This run uses the IHP SG13G2 PDK with a modified .lib file. The gates' delay, capacitance and power values were changed, so the results differ from those of the original IHP SG13G2. The other PDK files (.lef, .gds, wire RC) are unchanged.

--- src/rtl/color_ident_encoder_if.sv ---
// color_ident_encoder_if: table-write, request and response signals of the
// colour-to-ident encoder, grouped so producer and encoder share one bundle.
interface color_ident_encoder_if #(
  parameter int IDX_W   = 6,
  parameter int IDENT_W = 10,
  parameter int COLOR_W = 32
);
  logic               tbl_wr_en;
  logic [IDX_W-1:0]   tbl_wr_idx;
  logic [IDENT_W-1:0] tbl_wr_ident;
  logic [COLOR_W-1:0] tbl_wr_color;
  logic               tbl_clear;
  logic               tbl_wr_ready;
  logic               req_valid;
  logic               req_ready;
  logic [COLOR_W-1:0] req_color;
  logic               rsp_valid;
  logic               rsp_ready;
  logic [IDENT_W-1:0] rsp_ident;
  logic               rsp_hit;

  modport master (
    output tbl_wr_en, tbl_wr_idx, tbl_wr_ident, tbl_wr_color, tbl_clear,
    output req_valid, req_color, rsp_ready,
    input  tbl_wr_ready, req_ready, rsp_valid, rsp_ident, rsp_hit
  );

  modport slave (
    input  tbl_wr_en, tbl_wr_idx, tbl_wr_ident, tbl_wr_color, tbl_clear,
    input  req_valid, req_color, rsp_ready,
    output tbl_wr_ready, req_ready, rsp_valid, rsp_ident, rsp_hit
  );
endinterface

--- src/rtl/color_ident_encoder.sv ---
// color_ident_encoder: maps a resolved ARGB colour back to the CSS value ident
// of the first (lowest-index) matching entry of a software-loaded table.
// The table is scanned one entry per cycle; ident 0 in a response means "no name".
// Optional feature: define COLOR_IDENT_LAST_HIT_CACHE_EN to add a one-entry
// last-hit cache that answers a repeated colour without rescanning.
module color_ident_encoder #(
  parameter int DEPTH   = 40,
  parameter int IDX_W   = 6,
  parameter int IDENT_W = 10,
  parameter int COLOR_W = 32
) (
  input logic                  clk,
  input logic                  rst_n,
  color_ident_encoder_if.slave bus
);

  typedef enum logic [1:0] {ST_IDLE, ST_SCAN, ST_RESP} state_t;

  state_t             state_q, state_d;
  logic [IDX_W-1:0]   idx_q, idx_d;
  logic [COLOR_W-1:0] color_lat_q, color_lat_d;
  logic [IDENT_W-1:0] rsp_ident_q, rsp_ident_d;
  logic               rsp_hit_q, rsp_hit_d;

  // Table lives in flops so the scan compare can read an entry combinationally.
  logic [DEPTH-1:0]   ent_vld_q, ent_vld_d;
  logic [IDENT_W-1:0] ent_ident_q [DEPTH];
  logic [IDENT_W-1:0] ent_ident_d [DEPTH];
  logic [COLOR_W-1:0] ent_color_q [DEPTH];
  logic [COLOR_W-1:0] ent_color_d [DEPTH];

  logic is_idle;
  logic clr_acc;
  logic wr_acc;
  logic entry_match;
  logic last_entry;

  assign is_idle     = (state_q == ST_IDLE);
  assign clr_acc     = is_idle && bus.tbl_clear;
  assign wr_acc      = is_idle && bus.tbl_wr_en && !bus.tbl_clear &&
                       ({1'b0, bus.tbl_wr_idx} < (IDX_W+1)'(DEPTH));
  assign entry_match = ent_vld_q[idx_q] && (ent_color_q[idx_q] == color_lat_q);
  assign last_entry  = (idx_q == IDX_W'(DEPTH-1));

  assign bus.tbl_wr_ready = is_idle;
  assign bus.req_ready    = is_idle;
  assign bus.rsp_valid    = (state_q == ST_RESP);
  assign bus.rsp_ident    = rsp_ident_q;
  assign bus.rsp_hit      = rsp_hit_q;

`ifdef COLOR_IDENT_LAST_HIT_CACHE_EN
  logic               cache_vld_q, cache_vld_d;
  logic [COLOR_W-1:0] cache_color_q, cache_color_d;
  logic [IDENT_W-1:0] cache_ident_q, cache_ident_d;
  logic               cache_hit;

  // A table change in the acceptance cycle must not be bypassed by a stale cache line.
  assign cache_hit = cache_vld_q && !(clr_acc || wr_acc) && (bus.req_color == cache_color_q);
`endif

  // Next table contents: clear beats write; ident 0 stores the entry as invalid.
  always_comb begin
    ent_vld_d   = ent_vld_q;
    ent_ident_d = ent_ident_q;
    ent_color_d = ent_color_q;
    if (clr_acc) begin
      ent_vld_d = '0;
    end else if (wr_acc) begin
      ent_vld_d[bus.tbl_wr_idx]   = (bus.tbl_wr_ident != '0);
      ent_ident_d[bus.tbl_wr_idx] = bus.tbl_wr_ident;
      ent_color_d[bus.tbl_wr_idx] = bus.tbl_wr_color;
    end
  end

  // Next-state and response logic: accept in IDLE, walk the table in SCAN, hold in RESP.
  always_comb begin
    state_d     = state_q;
    idx_d       = idx_q;
    color_lat_d = color_lat_q;
    rsp_ident_d = rsp_ident_q;
    rsp_hit_d   = rsp_hit_q;
`ifdef COLOR_IDENT_LAST_HIT_CACHE_EN
    cache_vld_d   = cache_vld_q;
    cache_color_d = cache_color_q;
    cache_ident_d = cache_ident_q;
`endif
    case (state_q)
      ST_IDLE: begin
        if (bus.req_valid) begin
          color_lat_d = bus.req_color;
          idx_d       = '0;
`ifdef COLOR_IDENT_LAST_HIT_CACHE_EN
          if (cache_hit) begin
            state_d     = ST_RESP;
            rsp_hit_d   = 1'b1;
            rsp_ident_d = cache_ident_q;
          end else begin
            state_d = ST_SCAN;
          end
`else
          state_d = ST_SCAN;
`endif
        end
      end
      ST_SCAN: begin
        if (entry_match) begin
          state_d     = ST_RESP;
          rsp_hit_d   = 1'b1;
          rsp_ident_d = ent_ident_q[idx_q];
`ifdef COLOR_IDENT_LAST_HIT_CACHE_EN
          cache_vld_d   = 1'b1;
          cache_color_d = color_lat_q;
          cache_ident_d = ent_ident_q[idx_q];
`endif
        end else if (last_entry) begin
          state_d     = ST_RESP;
          rsp_hit_d   = 1'b0;
          rsp_ident_d = '0;
        end else begin
          idx_d = idx_q + 1'b1;
        end
      end
      ST_RESP: begin
        if (bus.rsp_ready) begin
          state_d = ST_IDLE;
        end
      end
      default: state_d = ST_IDLE;
    endcase
`ifdef COLOR_IDENT_LAST_HIT_CACHE_EN
    if (clr_acc || wr_acc) begin
      cache_vld_d = 1'b0;
    end
`endif
  end

  // Control and response registers; reset drops any transaction in flight.
  always_ff @(posedge clk or negedge rst_n) begin
    if (!rst_n) begin
      state_q     <= ST_IDLE;
      idx_q       <= '0;
      color_lat_q <= '0;
      rsp_ident_q <= '0;
      rsp_hit_q   <= 1'b0;
      ent_vld_q   <= '0;
    end else begin
      state_q     <= state_d;
      idx_q       <= idx_d;
      color_lat_q <= color_lat_d;
      rsp_ident_q <= rsp_ident_d;
      rsp_hit_q   <= rsp_hit_d;
      ent_vld_q   <= ent_vld_d;
    end
  end

  // Entry payload needs no reset: it is only observed through its valid bit.
  always_ff @(posedge clk) begin
    ent_ident_q <= ent_ident_d;
    ent_color_q <= ent_color_d;
  end

`ifdef COLOR_IDENT_LAST_HIT_CACHE_EN
  // Last-hit cache line, emptied by reset and by any accepted table change.
  always_ff @(posedge clk or negedge rst_n) begin
    if (!rst_n) begin
      cache_vld_q   <= 1'b0;
      cache_color_q <= '0;
      cache_ident_q <= '0;
    end else begin
      cache_vld_q   <= cache_vld_d;
      cache_color_q <= cache_color_d;
      cache_ident_q <= cache_ident_d;
    end
  end
`endif

endmodule

--- src/flat_wrapper.sv ---
// flat-port wrapper written by rule: the top's interface ports become plain ports
module color_ident_encoder_flat 
#(
  parameter int DEPTH   = 40,
  parameter int IDX_W   = 6,
  parameter int IDENT_W = 10,
  parameter int COLOR_W = 32
)
  (clk, rst_n, bus_tbl_wr_en, bus_tbl_wr_idx, bus_tbl_wr_ident, bus_tbl_wr_color, bus_tbl_clear, bus_req_valid, bus_req_color, bus_rsp_ready, bus_tbl_wr_ready, bus_req_ready, bus_rsp_valid, bus_rsp_ident, bus_rsp_hit);
  color_ident_encoder_if #(.IDX_W(IDX_W), .IDENT_W(IDENT_W), .COLOR_W(COLOR_W)) bus_i ();
  input logic clk;
  input logic rst_n;
  input wire logic [$bits(bus_i.tbl_wr_en)-1:0] bus_tbl_wr_en;
  input wire logic [$bits(bus_i.tbl_wr_idx)-1:0] bus_tbl_wr_idx;
  input wire logic [$bits(bus_i.tbl_wr_ident)-1:0] bus_tbl_wr_ident;
  input wire logic [$bits(bus_i.tbl_wr_color)-1:0] bus_tbl_wr_color;
  input wire logic [$bits(bus_i.tbl_clear)-1:0] bus_tbl_clear;
  input wire logic [$bits(bus_i.req_valid)-1:0] bus_req_valid;
  input wire logic [$bits(bus_i.req_color)-1:0] bus_req_color;
  input wire logic [$bits(bus_i.rsp_ready)-1:0] bus_rsp_ready;
  output wire logic [$bits(bus_i.tbl_wr_ready)-1:0] bus_tbl_wr_ready;
  output wire logic [$bits(bus_i.req_ready)-1:0] bus_req_ready;
  output wire logic [$bits(bus_i.rsp_valid)-1:0] bus_rsp_valid;
  output wire logic [$bits(bus_i.rsp_ident)-1:0] bus_rsp_ident;
  output wire logic [$bits(bus_i.rsp_hit)-1:0] bus_rsp_hit;
  assign bus_i.tbl_wr_en = bus_tbl_wr_en;
  assign bus_i.tbl_wr_idx = bus_tbl_wr_idx;
  assign bus_i.tbl_wr_ident = bus_tbl_wr_ident;
  assign bus_i.tbl_wr_color = bus_tbl_wr_color;
  assign bus_i.tbl_clear = bus_tbl_clear;
  assign bus_i.req_valid = bus_req_valid;
  assign bus_i.req_color = bus_req_color;
  assign bus_i.rsp_ready = bus_rsp_ready;
  assign bus_tbl_wr_ready = bus_i.tbl_wr_ready;
  assign bus_req_ready = bus_i.req_ready;
  assign bus_rsp_valid = bus_i.rsp_valid;
  assign bus_rsp_ident = bus_i.rsp_ident;
  assign bus_rsp_hit = bus_i.rsp_hit;
  color_ident_encoder #(.DEPTH(DEPTH), .IDX_W(IDX_W), .IDENT_W(IDENT_W), .COLOR_W(COLOR_W)) u_core (.clk(clk), .rst_n(rst_n), .bus(bus_i));
endmodule
--- config.mk ---
export PLATFORM = ihp-sg13g2
export DESIGN_NAME = color_ident_encoder_flat
export DESIGN_NICKNAME = d
export VERILOG_FILES = /design/src/rtl/color_ident_encoder_if.sv /design/src/rtl/color_ident_encoder.sv /design/src/flat_wrapper.sv
export SDC_FILE = /design/constraint.sdc
export NUM_CORES = 2
export LEC_CHECK = 0
export BUFFER_PORTS_ARGS = -buffer_cell sg13g2_buf_2
export CORE_UTILIZATION = 55
export CTS_BUF_LIST = sg13g2_buf_16
export CTS_CLUSTER_DIAMETER = 30
export DETAILED_ROUTE_END_ITERATION = 8
export HOLD_SLACK_MARGIN = 0.05
export LIB_FILES = /design/modified/sg13g2_stdcell_typ_1p20V_25C.lib
export PLACE_DENSITY = 0.75
export SYNTH_ARGS = -nofsm -noshare
export SYNTH_HDL_FRONTEND = slang
export SYNTH_SLANG_ARGS = --single-unit
--- constraint.sdc ---
create_clock -name clk -period 3.9 [get_ports clk]
set_clock_uncertainty 0.1 [all_clocks]
set_input_delay 0.78 -clock clk [delete_from_list [all_inputs] [get_ports clk]]
set_output_delay 0.78 -clock clk [all_outputs]
set_load 0.01 [all_outputs]
--- ihp-sg13g2_excerpts/config.mk ---
# Excerpt of ihp-sg13g2/config.mk
# The design's config.mk overrides what is set with ?=.
export DONT_USE_CELLS += \
sg13g2_lgcp_1 \
sg13g2_sighold \
sg13g2_slgcp_1 \
sg13g2_dfrbp_2
export CORE_MARGIN ?= 17.5
export PLACE_DENSITY ?= 0.65
export MIN_ROUTING_LAYER    ?= Metal2
export MAX_ROUTING_LAYER    ?= Metal5
--- ihp-sg13g2_excerpts/tech.lef ---
# Excerpt of ihp-sg13g2/lef/sg13g2_tech.lef
LAYER Metal1
  TYPE ROUTING ;
  DIRECTION HORIZONTAL ;
  PITCH 0.42 ;
  WIDTH 0.16 ;
END Metal1
LAYER Metal2
  TYPE ROUTING ;
  DIRECTION VERTICAL ;
  PITCH 0.48 ;
  WIDTH 0.20 ;
END Metal2
LAYER Metal3
  TYPE ROUTING ;
  DIRECTION HORIZONTAL ;
  PITCH 0.42 ;
  WIDTH 0.20 ;
END Metal3
LAYER Metal4
  TYPE ROUTING ;
  DIRECTION VERTICAL ;
  PITCH 0.48 ;
  WIDTH 0.20 ;
END Metal4
LAYER Metal5
  TYPE ROUTING ;
  DIRECTION HORIZONTAL ;
  PITCH 0.42 ;
  WIDTH 0.20 ;
END Metal5
# Excerpt of ihp-sg13g2/lef/sg13g2_stdcell.lef
SITE CoreSite
  CLASS CORE ;
  SIZE 0.48 BY 3.78 ;
END CoreSite
--- ihp-sg13g2_excerpts/setRC.tcl ---
# Excerpt of ihp-sg13g2/setRC.tcl
# kohm/um and pF/um, for estimates until the routed wires are extracted.
set_layer_rc -layer Metal2 -resistance 2.53519E-03 -capacitance 1.69121E-04
set_layer_rc -layer Metal3 -resistance 1.54329E-03 -capacitance 1.82832E-04
set_layer_rc -layer Metal4 -resistance 6.31424E-04 -capacitance 1.66454E-04
set_layer_rc -layer Metal5 -resistance 6.84051E-04 -capacitance 8.57431E-05
set_wire_rc -signal -resistance 2.07259E-03 -capacitance 1.73072E-04
set_wire_rc -clock -resistance 2.48603E-03 -capacitance 1.44812E-04
--- ihp-sg13g2_excerpts/modified/cells.lib ---
/* modified .lib (not the original values) */
/* An excerpt, not the whole library; the values are the modified ones that the flow read. It holds,
   for a selection of cell families, the type with the most instances after synthesis. It also
   covers part of the worst setup path after layout. Delay tables are given for some arcs of that
   path, cut to the rows and columns near its slews and loads. Of an arc's conditions, only those
   that set its delay on the path are kept. The other tables are samples, cut to their first index
   points. Everything else is left out. */
/* /design/modified/sg13g2_stdcell_typ_1p20V_25C.lib (modified) */
library (sg13g2_stdcell_typ_1p20V_25C) {
  delay_model : table_lookup;
  capacitive_load_unit (1,pf);
  leakage_power_unit : "1pW";
  time_unit : "1ns";
  voltage_unit : "1V";
  nom_voltage : 1.2;
  power_lut_template (POWER_7x7ds1) {
    variable_1 : input_transition_time;
    variable_2 : total_output_net_capacitance;
  }
  lu_table_template (TIMING_DELAY_7x7ds1) {
    variable_1 : input_net_transition;
    variable_2 : total_output_net_capacitance;
  }
  power_lut_template (passive_POWER_7x1ds1) {
    variable_1 : input_transition_time;
  }
  cell (sg13g2_a221oi_1) {
    area : 14.5152;
    pin (Y) {
      direction : "output";
      function : "!((A1*A2)+(B1*B2)+C1)";
      max_capacitance : 0.3;
      timing () {
        related_pin : "B2";
        timing_sense : negative_unate;
        timing_type : combinational;
        when : "(A1 * !A2 * B1 * !C1)";
        cell_fall (TIMING_DELAY_7x7ds1) {
          index_1 ("0.6408, 1.263");
          index_2 ("0.001, 0.0234");
          values ( \
            "0.31339, 0.654876", \
            "0.408674, 0.887771" \
          );
        }
      }
    }
    pin (A1) {
      direction : "input";
      capacitance : 0.00326321;
      rise_capacitance : 0.00323537;
      fall_capacitance : 0.00329104;
    }
    pin (A2) {
      direction : "input";
      capacitance : 0.00330272;
      rise_capacitance : 0.00335584;
      fall_capacitance : 0.00324961;
    }
    pin (B1) {
      direction : "input";
      capacitance : 0.00321698;
      rise_capacitance : 0.00320783;
      fall_capacitance : 0.00322614;
    }
    pin (B2) {
      direction : "input";
      capacitance : 0.00332265;
      rise_capacitance : 0.00339378;
      fall_capacitance : 0.00325153;
    }
    pin (C1) {
      direction : "input";
      capacitance : 0.00314149;
      rise_capacitance : 0.00322671;
      fall_capacitance : 0.00305627;
    }
  }
  cell (sg13g2_a22oi_1) {
    area : 10.8486;
    cell_leakage_power : 255.512;
    pin (Y) {
      direction : "output";
      function : "!((A1*A2)+(B1*B2))";
      max_capacitance : 0.3;
    }
    pin (A1) {
      direction : "input";
      capacitance : 0.00341397;
      rise_capacitance : 0.00338863;
      fall_capacitance : 0.00343932;
    }
    pin (A2) {
      direction : "input";
      capacitance : 0.00340526;
      rise_capacitance : 0.00346177;
      fall_capacitance : 0.00334876;
    }
    pin (B1) {
      direction : "input";
      capacitance : 0.00334166;
      rise_capacitance : 0.00349256;
      fall_capacitance : 0.00319077;
    }
    pin (B2) {
      direction : "input";
      capacitance : 0.00331693;
      rise_capacitance : 0.00338667;
      fall_capacitance : 0.0032472;
    }
  }
  cell (sg13g2_and2_1) {
    area : 9.072;
    cell_leakage_power : 169.26;
    pin (X) {
      direction : "output";
      function : "(A*B)";
      max_capacitance : 0.3;
      timing () {
        related_pin : "A";
        timing_sense : positive_unate;
        timing_type : combinational;
        cell_rise (TIMING_DELAY_7x7ds1) {
          index_1 ("0.0186, 0.0966");
          index_2 ("0.001, 0.0234");
          values ( \
            "0.120661, 0.245849", \
            "0.179247, 0.306206" \
          );
        }
      }
    }
    pin (A) {
      direction : "input";
      capacitance : 0.00223745;
      rise_capacitance : 0.00223905;
      fall_capacitance : 0.00223585;
    }
    pin (B) {
      direction : "input";
      capacitance : 0.00223179;
      rise_capacitance : 0.00227876;
      fall_capacitance : 0.00218481;
    }
  }
  cell (sg13g2_buf_1) {
    area : 7.2576;
    cell_leakage_power : 199.674;
    pin (X) {
      direction : "output";
      function : "A";
      max_capacitance : 0.3;
      internal_power () {
        related_pin : "A";
        rise_power (POWER_7x7ds1) {
          index_1 ("0.0186, 0.0966");
          index_2 ("0.001, 0.0234");
          values ( \
            "0.00588585, 0.00630815", \
            "0.00560634, 0.00595248" \
          );
        }
      }
    }
    pin (A) {
      direction : "input";
      capacitance : 0.0026029;
      rise_capacitance : 0.00263664;
      fall_capacitance : 0.00256916;
    }
  }
  cell (sg13g2_buf_8) {
    area : 23.5872;
    pin (X) {
      direction : "output";
      function : "A";
      max_capacitance : 2.4;
      timing () {
        related_pin : "A";
        timing_sense : positive_unate;
        timing_type : combinational;
        cell_rise (TIMING_DELAY_7x7ds1) {
          index_1 ("0.3294, 0.6408");
          index_2 ("0.001, 0.1872");
          values ( \
            "0.221535, 0.337373", \
            "0.292153, 0.421752" \
          );
        }
      }
    }
    pin (A) {
      direction : "input";
      capacitance : 0.00985065;
      rise_capacitance : 0.0100152;
      fall_capacitance : 0.00968613;
    }
  }
  cell (sg13g2_dfrbpq_1) {
    area : 48.9888;
    cell_leakage_power : 571.778;
    pin (Q) {
      direction : "output";
      function : "IQ";
      max_capacitance : 0.3;
      timing () {
        related_pin : "CLK";
        timing_sense : non_unate;
        timing_type : rising_edge;
        cell_rise (TIMING_DELAY_7x7ds1) {
          index_1 ("0.0186, 0.0966");
          index_2 ("0.0648, 0.108");
          values ( \
            "0.373784, 0.506475", \
            "0.415857, 0.548636" \
          );
        }
      }
    }
    pin (CLK) {
      direction : "input";
      capacitance : 0.0025758;
      rise_capacitance : 0.0027615;
      fall_capacitance : 0.00235916;
      internal_power () {
        rise_power (passive_POWER_7x1ds1) {
          index_1 ("0.0186, 0.0966, 0.174");
          values ( \
            "0.0113782, 0.0109803, 0.0110075" \
          );
        }
      }
    }
    pin (D) {
      direction : "input";
      capacitance : 0.00132025;
      rise_capacitance : 0.00131086;
      fall_capacitance : 0.00132964;
    }
    pin (RESET_B) {
      direction : "input";
      capacitance : 0.00473059;
      rise_capacitance : 0.00473983;
      fall_capacitance : 0.00472289;
    }
    ff (IQ,IQN) {
      clear : "RESET_B'";
      clocked_on : "CLK";
      next_state : "D";
    }
  }
  cell (sg13g2_inv_1) {
    area : 5.4432;
    cell_leakage_power : 75.6038;
    pin (Y) {
      direction : "output";
      function : "!(A)";
      max_capacitance : 0.3;
      timing () {
        related_pin : "A";
        timing_sense : negative_unate;
        timing_type : combinational;
        cell_rise (TIMING_DELAY_7x7ds1) {
          index_1 ("0.0186, 0.0966");
          index_2 ("0.001, 0.0234, 0.039");
          values ( \
            "0.0255002, 0.105272, 0.15889", \
            "0.0493934, 0.15795, 0.213704" \
          );
        }
      }
    }
    pin (A) {
      direction : "input";
      capacitance : 0.00344094;
      rise_capacitance : 0.00350304;
      fall_capacitance : 0.00337885;
    }
  }
  cell (sg13g2_mux2_1) {
    area : 18.144;
    cell_leakage_power : 209.388;
    pin (X) {
      direction : "output";
      function : "(!S*A0)+(S*A1)";
      max_capacitance : 0.3;
      timing () {
        related_pin : "A0";
        timing_sense : positive_unate;
        timing_type : combinational;
        cell_rise (TIMING_DELAY_7x7ds1) {
          index_1 ("0.0186, 0.0966");
          index_2 ("0.001, 0.0234, 0.039");
          values ( \
            "0.141528, 0.268037, 0.347556", \
            "0.205147, 0.332252, 0.411944" \
          );
        }
      }
      internal_power () {
        related_pin : "S";
        rise_power (POWER_7x7ds1) {
          index_1 ("0.0186, 0.0966, 0.174");
          index_2 ("0.001, 0.0234");
          values ( \
            "0.00726142, 0.0075659", \
            "0.00718834, 0.00747738", \
            "0.00716338, 0.00739578" \
          );
        }
      }
    }
    pin (A0) {
      direction : "input";
      capacitance : 0.00358691;
      rise_capacitance : 0.00364168;
      fall_capacitance : 0.00353212;
    }
    pin (A1) {
      direction : "input";
      capacitance : 0.00372115;
      rise_capacitance : 0.0037757;
      fall_capacitance : 0.00366659;
    }
    pin (S) {
      direction : "input";
      capacitance : 0.0065149;
      rise_capacitance : 0.0065746;
      fall_capacitance : 0.0064552;
    }
  }
  cell (sg13g2_nand2_1) {
    area : 7.2576;
    cell_leakage_power : 147.867;
    pin (Y) {
      direction : "output";
      function : "!(A*B)";
      max_capacitance : 0.3;
    }
    pin (A) {
      direction : "input";
      capacitance : 0.00282821;
      rise_capacitance : 0.00286909;
      fall_capacitance : 0.00278734;
    }
    pin (B) {
      direction : "input";
      capacitance : 0.00291856;
      rise_capacitance : 0.00303411;
      fall_capacitance : 0.002803;
    }
  }
  cell (sg13g2_nand4_1) {
    area : 10.8864;
    pin (Y) {
      direction : "output";
      function : "!(A*B*C*D)";
      max_capacitance : 0.3;
      timing () {
        related_pin : "D";
        timing_sense : negative_unate;
        timing_type : combinational;
        cell_fall (TIMING_DELAY_7x7ds1) {
          index_1 ("0.0186, 0.0966");
          index_2 ("0.001, 0.0234, 0.039");
          values ( \
            "0.13273, 0.417424, 0.613502", \
            "0.17407, 0.463976, 0.660632" \
          );
        }
      }
    }
    pin (A) {
      direction : "input";
      capacitance : 0.00281361;
      rise_capacitance : 0.00284442;
      fall_capacitance : 0.00278279;
    }
    pin (B) {
      direction : "input";
      capacitance : 0.00295013;
      rise_capacitance : 0.00304484;
      fall_capacitance : 0.00285542;
    }
    pin (C) {
      direction : "input";
      capacitance : 0.00296849;
      rise_capacitance : 0.00307565;
      fall_capacitance : 0.00286133;
    }
    pin (D) {
      direction : "input";
      capacitance : 0.00293935;
      rise_capacitance : 0.00305884;
      fall_capacitance : 0.00281987;
    }
  }
  cell (sg13g2_nor2_1) {
    area : 7.2576;
    cell_leakage_power : 93.7036;
    pin (Y) {
      direction : "output";
      function : "!(A+B)";
      max_capacitance : 0.3;
    }
    pin (A) {
      direction : "input";
      capacitance : 0.00307109;
      rise_capacitance : 0.0030423;
      fall_capacitance : 0.00309987;
    }
    pin (B) {
      direction : "input";
      capacitance : 0.00294825;
      rise_capacitance : 0.0030227;
      fall_capacitance : 0.00287379;
    }
  }
  cell (sg13g2_nor2b_1) {
    area : 9.072;
    pin (Y) {
      direction : "output";
      function : "!(A+!B_N)";
      max_capacitance : 0.3;
      timing () {
        related_pin : "B_N";
        timing_sense : positive_unate;
        timing_type : combinational;
        cell_rise (TIMING_DELAY_7x7ds1) {
          index_1 ("0.0186, 0.0966");
          index_2 ("0.0648, 0.108, 0.18");
          values ( \
            "0.503153, 0.786526, 1.25785", \
            "0.542154, 0.825496, 1.29786" \
          );
        }
      }
    }
    pin (A) {
      direction : "input";
      capacitance : 0.00295271;
      rise_capacitance : 0.00302735;
      fall_capacitance : 0.00287808;
    }
    pin (B_N) {
      direction : "input";
      capacitance : 0.00228859;
      rise_capacitance : 0.00231909;
      fall_capacitance : 0.0022581;
    }
  }
  cell (sg13g2_o21ai_1) {
    area : 9.072;
    cell_leakage_power : 191.226;
    pin (Y) {
      direction : "output";
      function : "!((A1+A2)*B1)";
      max_capacitance : 0.3;
      timing () {
        related_pin : "A1";
        timing_sense : negative_unate;
        timing_type : combinational;
        cell_rise (TIMING_DELAY_7x7ds1) {
          index_1 ("0.0186, 0.0966, 0.174");
          index_2 ("0.001, 0.0234, 0.039");
          values ( \
            "0.082215, 0.275061, 0.40711", \
            "0.117278, 0.314919, 0.447317", \
            "0.140077, 0.349031, 0.481913" \
          );
        }
      }
    }
    pin (A1) {
      direction : "input";
      capacitance : 0.00289953;
      rise_capacitance : 0.00297919;
      fall_capacitance : 0.00281987;
    }
    pin (A2) {
      direction : "input";
      capacitance : 0.00287292;
      rise_capacitance : 0.00303368;
      fall_capacitance : 0.00271215;
    }
    pin (B1) {
      direction : "input";
      capacitance : 0.00276028;
      rise_capacitance : 0.00283767;
      fall_capacitance : 0.00268289;
    }
  }
  cell (sg13g2_or3_1) {
    area : 12.7008;
    pin (X) {
      direction : "output";
      function : "(A+B+C)";
      max_capacitance : 0.3;
      timing () {
        related_pin : "C";
        timing_sense : positive_unate;
        timing_type : combinational;
        cell_fall (TIMING_DELAY_7x7ds1) {
          index_1 ("0.0186, 0.0966");
          index_2 ("0.001, 0.0234, 0.039");
          values ( \
            "0.148685, 0.247315, 0.298014", \
            "0.186523, 0.286012, 0.336311" \
          );
        }
      }
    }
    pin (A) {
      direction : "input";
      capacitance : 0.00277583;
      rise_capacitance : 0.00278715;
      fall_capacitance : 0.00276452;
    }
    pin (B) {
      direction : "input";
      capacitance : 0.00270456;
      rise_capacitance : 0.00274389;
      fall_capacitance : 0.00266524;
    }
    pin (C) {
      direction : "input";
      capacitance : 0.0025713;
      rise_capacitance : 0.00267435;
      fall_capacitance : 0.00246825;
    }
  }
  cell (sg13g2_or4_1) {
    area : 14.5152;
    cell_leakage_power : 168.788;
    pin (X) {
      direction : "output";
      function : "(A+B+C+D)";
      max_capacitance : 0.3;
    }
    pin (A) {
      direction : "input";
      capacitance : 0.002769;
      rise_capacitance : 0.00278309;
      fall_capacitance : 0.00275491;
    }
    pin (B) {
      direction : "input";
      capacitance : 0.00267195;
      rise_capacitance : 0.00270951;
      fall_capacitance : 0.0026344;
    }
    pin (C) {
      direction : "input";
      capacitance : 0.0026369;
      rise_capacitance : 0.00269145;
      fall_capacitance : 0.00258236;
    }
    pin (D) {
      direction : "input";
      capacitance : 0.00254905;
      rise_capacitance : 0.00266063;
      fall_capacitance : 0.00243747;
    }
  }
  cell (sg13g2_tiehi) {
    area : 7.2576;
    cell_leakage_power : 67.9373;
    pin (L_HI) {
      direction : "output";
      function : "1";
    }
  }
  cell (sg13g2_xnor2_1) {
    area : 14.5152;
    cell_leakage_power : 317.47;
    pin (Y) {
      direction : "output";
      function : "!(A^B)";
      max_capacitance : 0.3;
      timing () {
        related_pin : "A";
        timing_sense : non_unate;
        timing_type : combinational;
        cell_rise (TIMING_DELAY_7x7ds1) {
          index_1 ("0.0186, 0.0966, 0.174");
          index_2 ("0.001, 0.0234, 0.039");
          values ( \
            "0.100633, 0.344868, 0.511242", \
            "0.151585, 0.404379, 0.571426", \
            "0.183237, 0.455779, 0.62427" \
          );
        }
      }
    }
    pin (A) {
      direction : "input";
      capacitance : 0.00567801;
      rise_capacitance : 0.00571153;
      fall_capacitance : 0.00564449;
    }
    pin (B) {
      direction : "input";
      capacitance : 0.00513919;
      rise_capacitance : 0.00516071;
      fall_capacitance : 0.00511768;
    }
  }
}
Results with the modified .lib:
# --- Word-level counts from Yosys, hierarchy flattened ---
# Cells that the tools add are included.
totals:
  rom_bits: 0
  reg_bits: 1771
  latch_bits: 0
  in_bits: 86
  memories: 0
  ram_bits: 0
  word_cells: 156
  output_inout_bits: 14
op_classes:
  div: 0
  n_mux: 32
  n_bitwise: 3
  shift: 0
  reduce_logical: 18
  mul: 0
  n_lt_le_gt_ge: 7
  addsub: 1
  n_eq_ne: 9
ops:
  columns: ["op", "n"]
  rows:
  - ["1280-bit bitwise mux", 1]
  - ["400-bit bitwise mux", 1]
  - ["32-bit binary-select mux with 6-bit select", 1]
  - ["32-bit demux with 6-bit select", 1]
  - ["32-bit 2-to-1 mux", 3]
  - ["40-bit 2-to-1 mux", 2]
  - ["10-bit binary-select mux with 6-bit select", 1]
  - ["10-bit demux with 6-bit select", 1]
  - ["10-bit 2-to-1 mux", 5]
  - ["40-bit bitwise mux", 1]
  - ["32-bit == test", 1]
  - ["6-bit 2-to-1 mux", 3]
  - ["7-bit >= comparator, second input constant", 2]
  - ["6-bit by 7-bit < comparator with 1-bit output, second input constant", 2]
  - ["6-bit NOT with 7-bit output", 2]
  - ["6-bit one-hot mux with 2 select lines", 1]
  - ["10-bit nonzero test", 1]
  - ["2-bit 2-to-1 mux", 4]
  - ["2-bit != test, second input constant", 4]
  - ["1-bit logical AND", 7]
  - ["7-bit by 1-bit < comparator with 1-bit output, second input constant", 1]
  - ["6-bit by 1-bit adder with 6-bit output, second input constant", 1]
  - ["1-bit binary-select mux with 6-bit select", 1]
  - ["1-bit demux with 6-bit select", 1]
  - ["15 further kinds", 22]

# --- Logic depth before layout (Yosys ltp) ---
depth:
  ltp_word: 8
  mapped_depth: 19
  mapped_depth_nobuf: 10

# --- Worst setup path before layout ---
# No wires, ideal clock.
synth_path:
  path_type: "reg2reg"
  from: "register u_core.idx_q[2]"
  to: "register u_core.idx_q[0]"
  period_less_slack_ns: 3.693
  path_buffers: 5
  required_time_ns: 3.652
  t_arrival_ns: 3.445
  slack_ns: 0.207
  path_stages_with_launch: 14
  setup_time_ns: 0.148
  path_cell_list: "dfrbpq_1 -> buf_8 -> buf_8 -> buf_8 -> buf_4 -> mux4_1 -> mux4_1 -> o21ai_1 -> mux2_1 -> nor4_1 -> and4_1 -> buf_4 -> a21oi_1 -> mux2_1"
synth_via:
  elab_chain_len: 8
  word_cells_on_any_way: 12
  cone_classes: "4 x eq/ne; 5 x mux; 1 x bitwise; 2 x reduce/logical"
synth_rtl:
  columns: ["item", "line", "text"]
  rows:
  - ["start: declaration", "color_ident_encoder.sv:20", "logic [IDX_W-1:0] idx_q, idx_d;"]
  - ["start signal: assignment", "color_ident_encoder.sv:148", "idx_q <= idx_d;"]
  - ["6-bit NOT with 7-bit output (implied by the code)", "color_ident_encoder.sv:42", "assign entry_match = ent_vld_q[idx_q] && (ent_color_q[idx_q] == color_lat_q);"]
  - ["32-bit binary-select mux with 6-bit select", "color_ident_encoder.sv:42", null]
  - ["32-bit 2-to-1 mux (implied by the code) (2 in series)", "color_ident_encoder.sv:42", null]
  - ["32-bit == test", "color_ident_encoder.sv:42", null]
  - ["1-bit logical AND", "color_ident_encoder.sv:42", null]
  - ["2-bit != test (no source line)", null, null]
  - ["4-bit AND reduction (no source line) (*)", null, null]
# Every way passes the cells marked *; elsewhere a longest branch is shown, timed or not. The select of a mux whose other input is x is not followed.
# A chain may end at the register's enable or synchronous reset.

# --- Worst setup path after layout ---
layout_path:
  from: "register u_core.idx_q[4]"
  to: "register u_core.rsp_ident_q[7] (netlist: u_core.bus.rsp_ident[7])"
layout_via:
  elab_chain_len: 8
  word_cells_on_any_way: 15
  cone_classes: "2 x eq/ne; 9 x mux; 1 x bitwise; 3 x reduce/logical"
layout_rtl:
  columns: ["item", "line", "text"]
  rows:
  - ["6-bit NOT with 7-bit output (implied by the code)", "color_ident_encoder.sv:42, color_ident_encoder.sv:109", null]
  - ["32-bit binary-select mux with 6-bit select", "color_ident_encoder.sv:42", null]
  - ["32-bit 2-to-1 mux (implied by the code) (2 in series)", "color_ident_encoder.sv:42", null]
  - ["32-bit == test", "color_ident_encoder.sv:42", null]
  - ["1-bit logical AND", "color_ident_encoder.sv:42", null]
  - ["2-bit nonzero test (no source line)", null, null]
  - ["2-bit AND reduction (no source line)", null, null]
  - ["end signal: assignment", "color_ident_encoder.sv:150", "rsp_ident_q <= rsp_ident_d;"]
  - ["end: declaration", "color_ident_encoder.sv:22", "logic [IDENT_W-1:0] rsp_ident_q, rsp_ident_d;"]
# Several ways; a longest one is shown, not always the timed one. The select of a mux whose other input is x is not followed.

# --- Use of the excerpt's cells after synthesis ---
synth_cell_usage:
  columns: ["lib_cell", "n", "area_um2"]
  rows:
  - ["mux2_1", 1933, 35072.4]
  - ["dfrbpq_1", 1771, 86759.2]
  - ["buf_1", 488, 3541.7]
  - ["nor2_1", 190, 1378.9]
  - ["o21ai_1", 128, 1161.2]
  - ["nand2_1", 97, 704.0]
  - ["a22oi_1", 79, 857.0]
  - ["a221oi_1", 70, 1016.1]
  - ["buf_8", 67, 1580.3]
  - ["and2_1", 40, 362.9]
  - ["nand4_1", 33, 359.3]
  - ["nor2b_1", 28, 254.0]
  - ["inv_1", 28, 152.4]
  - ["or4_1", 16, 232.2]
  - ["or3_1", 9, 114.3]
  - ["xnor2_1", 7, 101.6]
  - ["tiehi", 1, 7.3]
  - ["types not in the excerpt (20)", 791, 18711.9]
  - ["total", 5776, 152366.7]

# --- Slew, load and delay along the final worst setup path ---
# Extracted parasitics: loads include the wires, and delays are computed at the effective capacitance, not at the whole load.
layout_launch:
  path_type: "reg2reg"
  launch_clock_arrival_ns: 0.7536
layout_arcs:
  columns: ["lib_cell", "arc", "edge_in_out", "wire_delay_in_ns", "input_slew_ns", "load_cap_pF", "cell_delay_ns", "out_arrival_ns"]
  rows:
  - ["dfrbpq_1", "CLK to Q", "rise to rise", 0.0000, 0.0303, 0.0813, 0.4278, 1.1815]
  - ["buf_8", "A to X", "rise to rise", 0.0057, 0.3685, 0.0868, 0.2832, 1.4704]
  - ["buf_2", "A to X", "rise to rise", 0.0024, 0.0946, 0.0066, 0.1458, 1.6186]
  - ["nor2b_1", "B_N to Y", "rise to rise", 0.0000, 0.0410, 0.0708, 0.5530, 2.1716]
  - ["a221oi_1", "B2 to Y", "rise to fall", 0.0010, 0.6688, 0.0126, 0.4980, 2.6706]
  - ["buf_1", "A to X", "fall to fall", 0.0002, 0.3532, 0.0055, 0.2131, 2.8839]
  - ["buf_1", "A to X", "fall to fall", 0.0001, 0.0544, 0.0052, 0.1124, 2.9964]
  - ["or3_1", "C to X", "fall to fall", 0.0001, 0.0382, 0.0099, 0.1974, 3.1939]
  - ["a221oi_1", "A1 to Y", "fall to rise", 0.0001, 0.0764, 0.0227, 0.5986, 3.7927]
  - ["buf_2", "A to X", "rise to rise", 0.0010, 0.6437, 0.0125, 0.3212, 4.1149]
  - ["nand4_1", "D to Y", "rise to fall", 0.0002, 0.0842, 0.0090, 0.2714, 4.3864]
  - ["or4_1", "B to X", "fall to fall", 0.0001, 0.2905, 0.0155, 0.4077, 4.7942]
  - ["buf_8", "A to X", "fall to fall", 0.0002, 0.1182, 0.0679, 0.1882, 4.9826]
  - ["buf_16", "A to X", "fall to fall", 0.0020, 0.0611, 0.0362, 0.1290, 5.1136]
  - ["or4_1", "B to X", "fall to fall", 0.0004, 0.0344, 0.0118, 0.3016, 5.4156]
  - ["nand3_1", "C to Y", "fall to rise", 0.0002, 0.0987, 0.0074, 0.1356, 5.5514]
layout_path_end:
  t_arrival_ns: 5.5515
  required_time_ns: 4.4074
  slack_ns: -1.1441

Results with the modified .lib:
==> results.md <==
- Outcome: finished, violations left
- Failing checks: fanout limit, setup timing
- Slew @ Worst Pin: about 0.78 ns
- Leading area contributor after synthesis: dfrbpq_1
- ANT nets after route: 0
- Routed via count: 58200
- Routed WL per cell: 42.5 microns
- # DRC: 0
- Fin. Hold Viols: 0
- PwrDens: 369 mW/mm^2
- Die Y: 561 microns
- Max Transition Viols Final: 0
- Final HPWL DP: 275000 microns
- Seq/Total Area, Yosys: 56.9%
- CP Launch Type: register
- Hold Path Class: input port to register
- Largest net degree at the start of global routing: 17
- GRT Util Overall: around 15%
- Dpl cells: between 8000 and 9000
- Grt ovf: 0
- Reg clk slew, reported paths: 0.03 ns
- CTS Buf Count: 616
- Core area: 0.274 sq mm
- Post-Syn Area per Cell: 26.4 sq um
- Fillers: roughly 9700
- CTS root buf: buf_16
- Final RePlAce weighted congestion: ~0.53
- Tap cells: 0
- Critical setup path kind: register to register
- Max-cap violations: 0
- WHS: around 0.22 ns
- Most frequent cells in the layout: 1931 x mux2_1, 1767 x dfrbpq_1, 1680 x tiehi
- Final worst slack: -1.14 ns
- Effective utilization at floorplan: 55.5%
- LEAKAGE: 8.19 uW
- CP Max Fanout: 8
- Total chip power: about 75000 uW
- Top cell type's share of synthesized area: 56.9%
- Synth top area cells: dfrbpq_1 57%, mux2_1 23%, mux4_1 8.9%, buf_1 2.3%, buf_8 1.0%
- Drt pass-1 iters: 5
- First-pass GRT wire length: between 500000 and 600000 microns
- Max-slew headroom: between 60% and 70%
- Initial antenna violation count: 2
- Critical Path RT: approximately 4.4 ns
- F_max: between 150 and 200 MHz
- CTS tree: built
- Commonest non-fill, non-tap cell in the layout: mux2_1
- Final setup fails: 19
- Syn Inst Count: 5776
- Die Footprint: 0.315 sq mm
- CP max stage cell: a221oi_1
- DR vias/cell: between 6 and 7
- Max incr delay on CP: roughly 0.60 ns
- Maximum clock insertion buffer count: 4
- Iteration-0 DRC Markers: 4070
- Routed length on Metal2: 190000 microns
- Metal4 routed WL: 20700 microns
- Peak supply drop: 8500 uV
- Row count: 138
- Place WS: -1.65 ns
- Vias in the first global route: between 50000 and 60000
- Setup crit end kind: register
- Synth Register Bits: ~1800
- Final core occ: 74.0%
- TritonCTS Sinks: about 1800
- Routed WL: between 300000 and 400000 microns
- Chip width: 561 microns
- NumNets Final: just under 9000
- Synth warn: 1
- Netlist cell types: 37
- Syn Std Cell Area: 0.152 sq mm
- Clock Latency Late Sink: 0.78 ns
- Metal3 WL: 173000 microns
- Data arrival at the endpoint of the critical path: 5.55 ns
- Critical-path cell list: buf_8 > buf_2 > nor2b_1 > a221oi_1 > buf_1 > buf_1 > or3_1 > a221oi_1 > buf_2 > nand4_1 > or4_1 > buf_8 > buf_16 > or4_1 > nand3_1
- Share of cells above drive strength 1: 16.1%
- RSZ-0062 raised after global routing: true
- Minimum clock period: a little over 5 ns
- H-tree levels: 7
- Port-buffer cells: 99
- Io pins: 100
- Area Growth Syn to Fin: 33.4%
- Final period utilization: 129%
- Finished Layout Cells: roughly 9100
- Max-fanout violation count: 2
-- worst max-delay path: cells and delay by family (launching register included) --
family | cells | cell delay (ns)
AND/OR/NAND/NOR | 6 | 1.87
flip-flops | 1 | 0.43
AO/OA/AOI/OAI | 2 | 1.10
buffers and inverters | 7 | 1.39
-- layout make-up --
type | count | area (sq um) | share of cell area (%)
Clock buffer | 657 | 29800 | 14.7
Multi-Input combinational cell | 3312 | 58500 | 28.8
Antenna cell | 2 | 10.9 | 0.00536
Inverter | 30 | 174 | 0.0857
Clock inverter | 290 | 1950 | 0.962
Tie cell | 1680 | 12200 | 6.00
Timing Repair Buffer | 1318 | 13800 | 6.79
Sequential cell | 1771 | 86800 | 42.7
-- synthesized netlist by cell type (all sizes together) --
library cell / number
and3: 9
xor2: 4
nand2b: 81
buf: 662
xnor2: 7
or3: 9
a21o: 21
nor2b: 28
nand3: 60
dfrbpq: 1771
and2: 40
nor4: 20
inv: 30
nand2: 97
nor3: 21
and4: 4
nand3b: 16
a22oi: 79
tiehi: 1
mux2: 1933
mux4: 356
a221oi: 70
a21oi: 76
or4: 16
nor2: 191
nand4: 33
or2: 13
o21ai: 128
-- report_power, final --
part | switching (uW) | internal (uW) | total, uW
Combinational | 6410 | 6560 | 13000
Clock | 9510 | 25300 | 34900
Sequential | 534 | 26600 | 27100
-- registers in the layout, indices dropped and copies added (netlist names) --
register / flops
u_core.ent_color_q: 1280
u_core.ent_ident_q: 400
u_core.ent_vld_q: 40
u_core.color_lat_q: 32
u_core.bus.rsp_ident: 10
u_core.idx_q: 6
u_core.state_q: 2
u_core.bus.rsp_hit: 1
-- metal layers --
metal | up-vias | share of wire (%) | GRT usage (%)
Metal1 | 27600 | - | -
Metal3 | 2224 | 45 | 25.3
Metal5 | - | 0.26 | 0.0667
Metal2 | 28300 | 49 | 35.7
Metal4 | 85 | 5.4 | 1.12
-- metrics by stage --
stage / area [sq um] / setup TNS [ns]
CTS: 203000 / -16.66
floorplan: 165000 / 0
global route: 203000 / -21.56
finish: 203000 / -19.76
global placement: 170000 / -18.48
detailed placement: 170000 / -28.64
-- kinds of logic after synthesis --
family                    share of synthesized area, %
AOI/OAI and AO/OA                                 2.62
and+or+nand+nor                                   3.68
DFF                                               56.9
xor gates and xnor gates                         0.105
muxes                                             31.9
buffers and inverters                             4.73
other                                          0.00476
-- final timing paths --
kind                                                  startpoint                                   to  slack [ns]  cells past startpoint
worst min register to register  u_core.ent_vld_q[16]$_DFFE_PN0P_     u_core.ent_vld_q[16]$_DFFE_PN0P_        0.30                      2
min in group asynchronous                                  rst_n    u_core.color_lat_q[9]$_DFFE_PN0P_        0.43                      1
worst max-delay path                 u_core.idx_q[4]$_DFFE_PN0P_  u_core.bus.rsp_ident[7]$_DFFE_PN0P_       -1.14                     15
max in group asynchronous                                  rst_n   u_core.color_lat_q[16]$_DFFE_PN0P_        2.27                      3
worst max register to register       u_core.idx_q[4]$_DFFE_PN0P_  u_core.bus.rsp_ident[7]$_DFFE_PN0P_       -1.14                     15
worst min-delay path                            bus_req_color[5]    u_core.color_lat_q[5]$_DFFE_PN0P_        0.22                      2
-- what timing repair did --
action / 4_1_cts / 5_1_grt
gates resized for setup: 64 / 16
endpoints found under the hold margin: 0 / 1
endpoints found under the setup margin: 19 / 19
setup buffers: 18 / 8
hold buffers: 0 / 1
pin swaps: 54 / 25
Power figures use the tool's default switching activity.
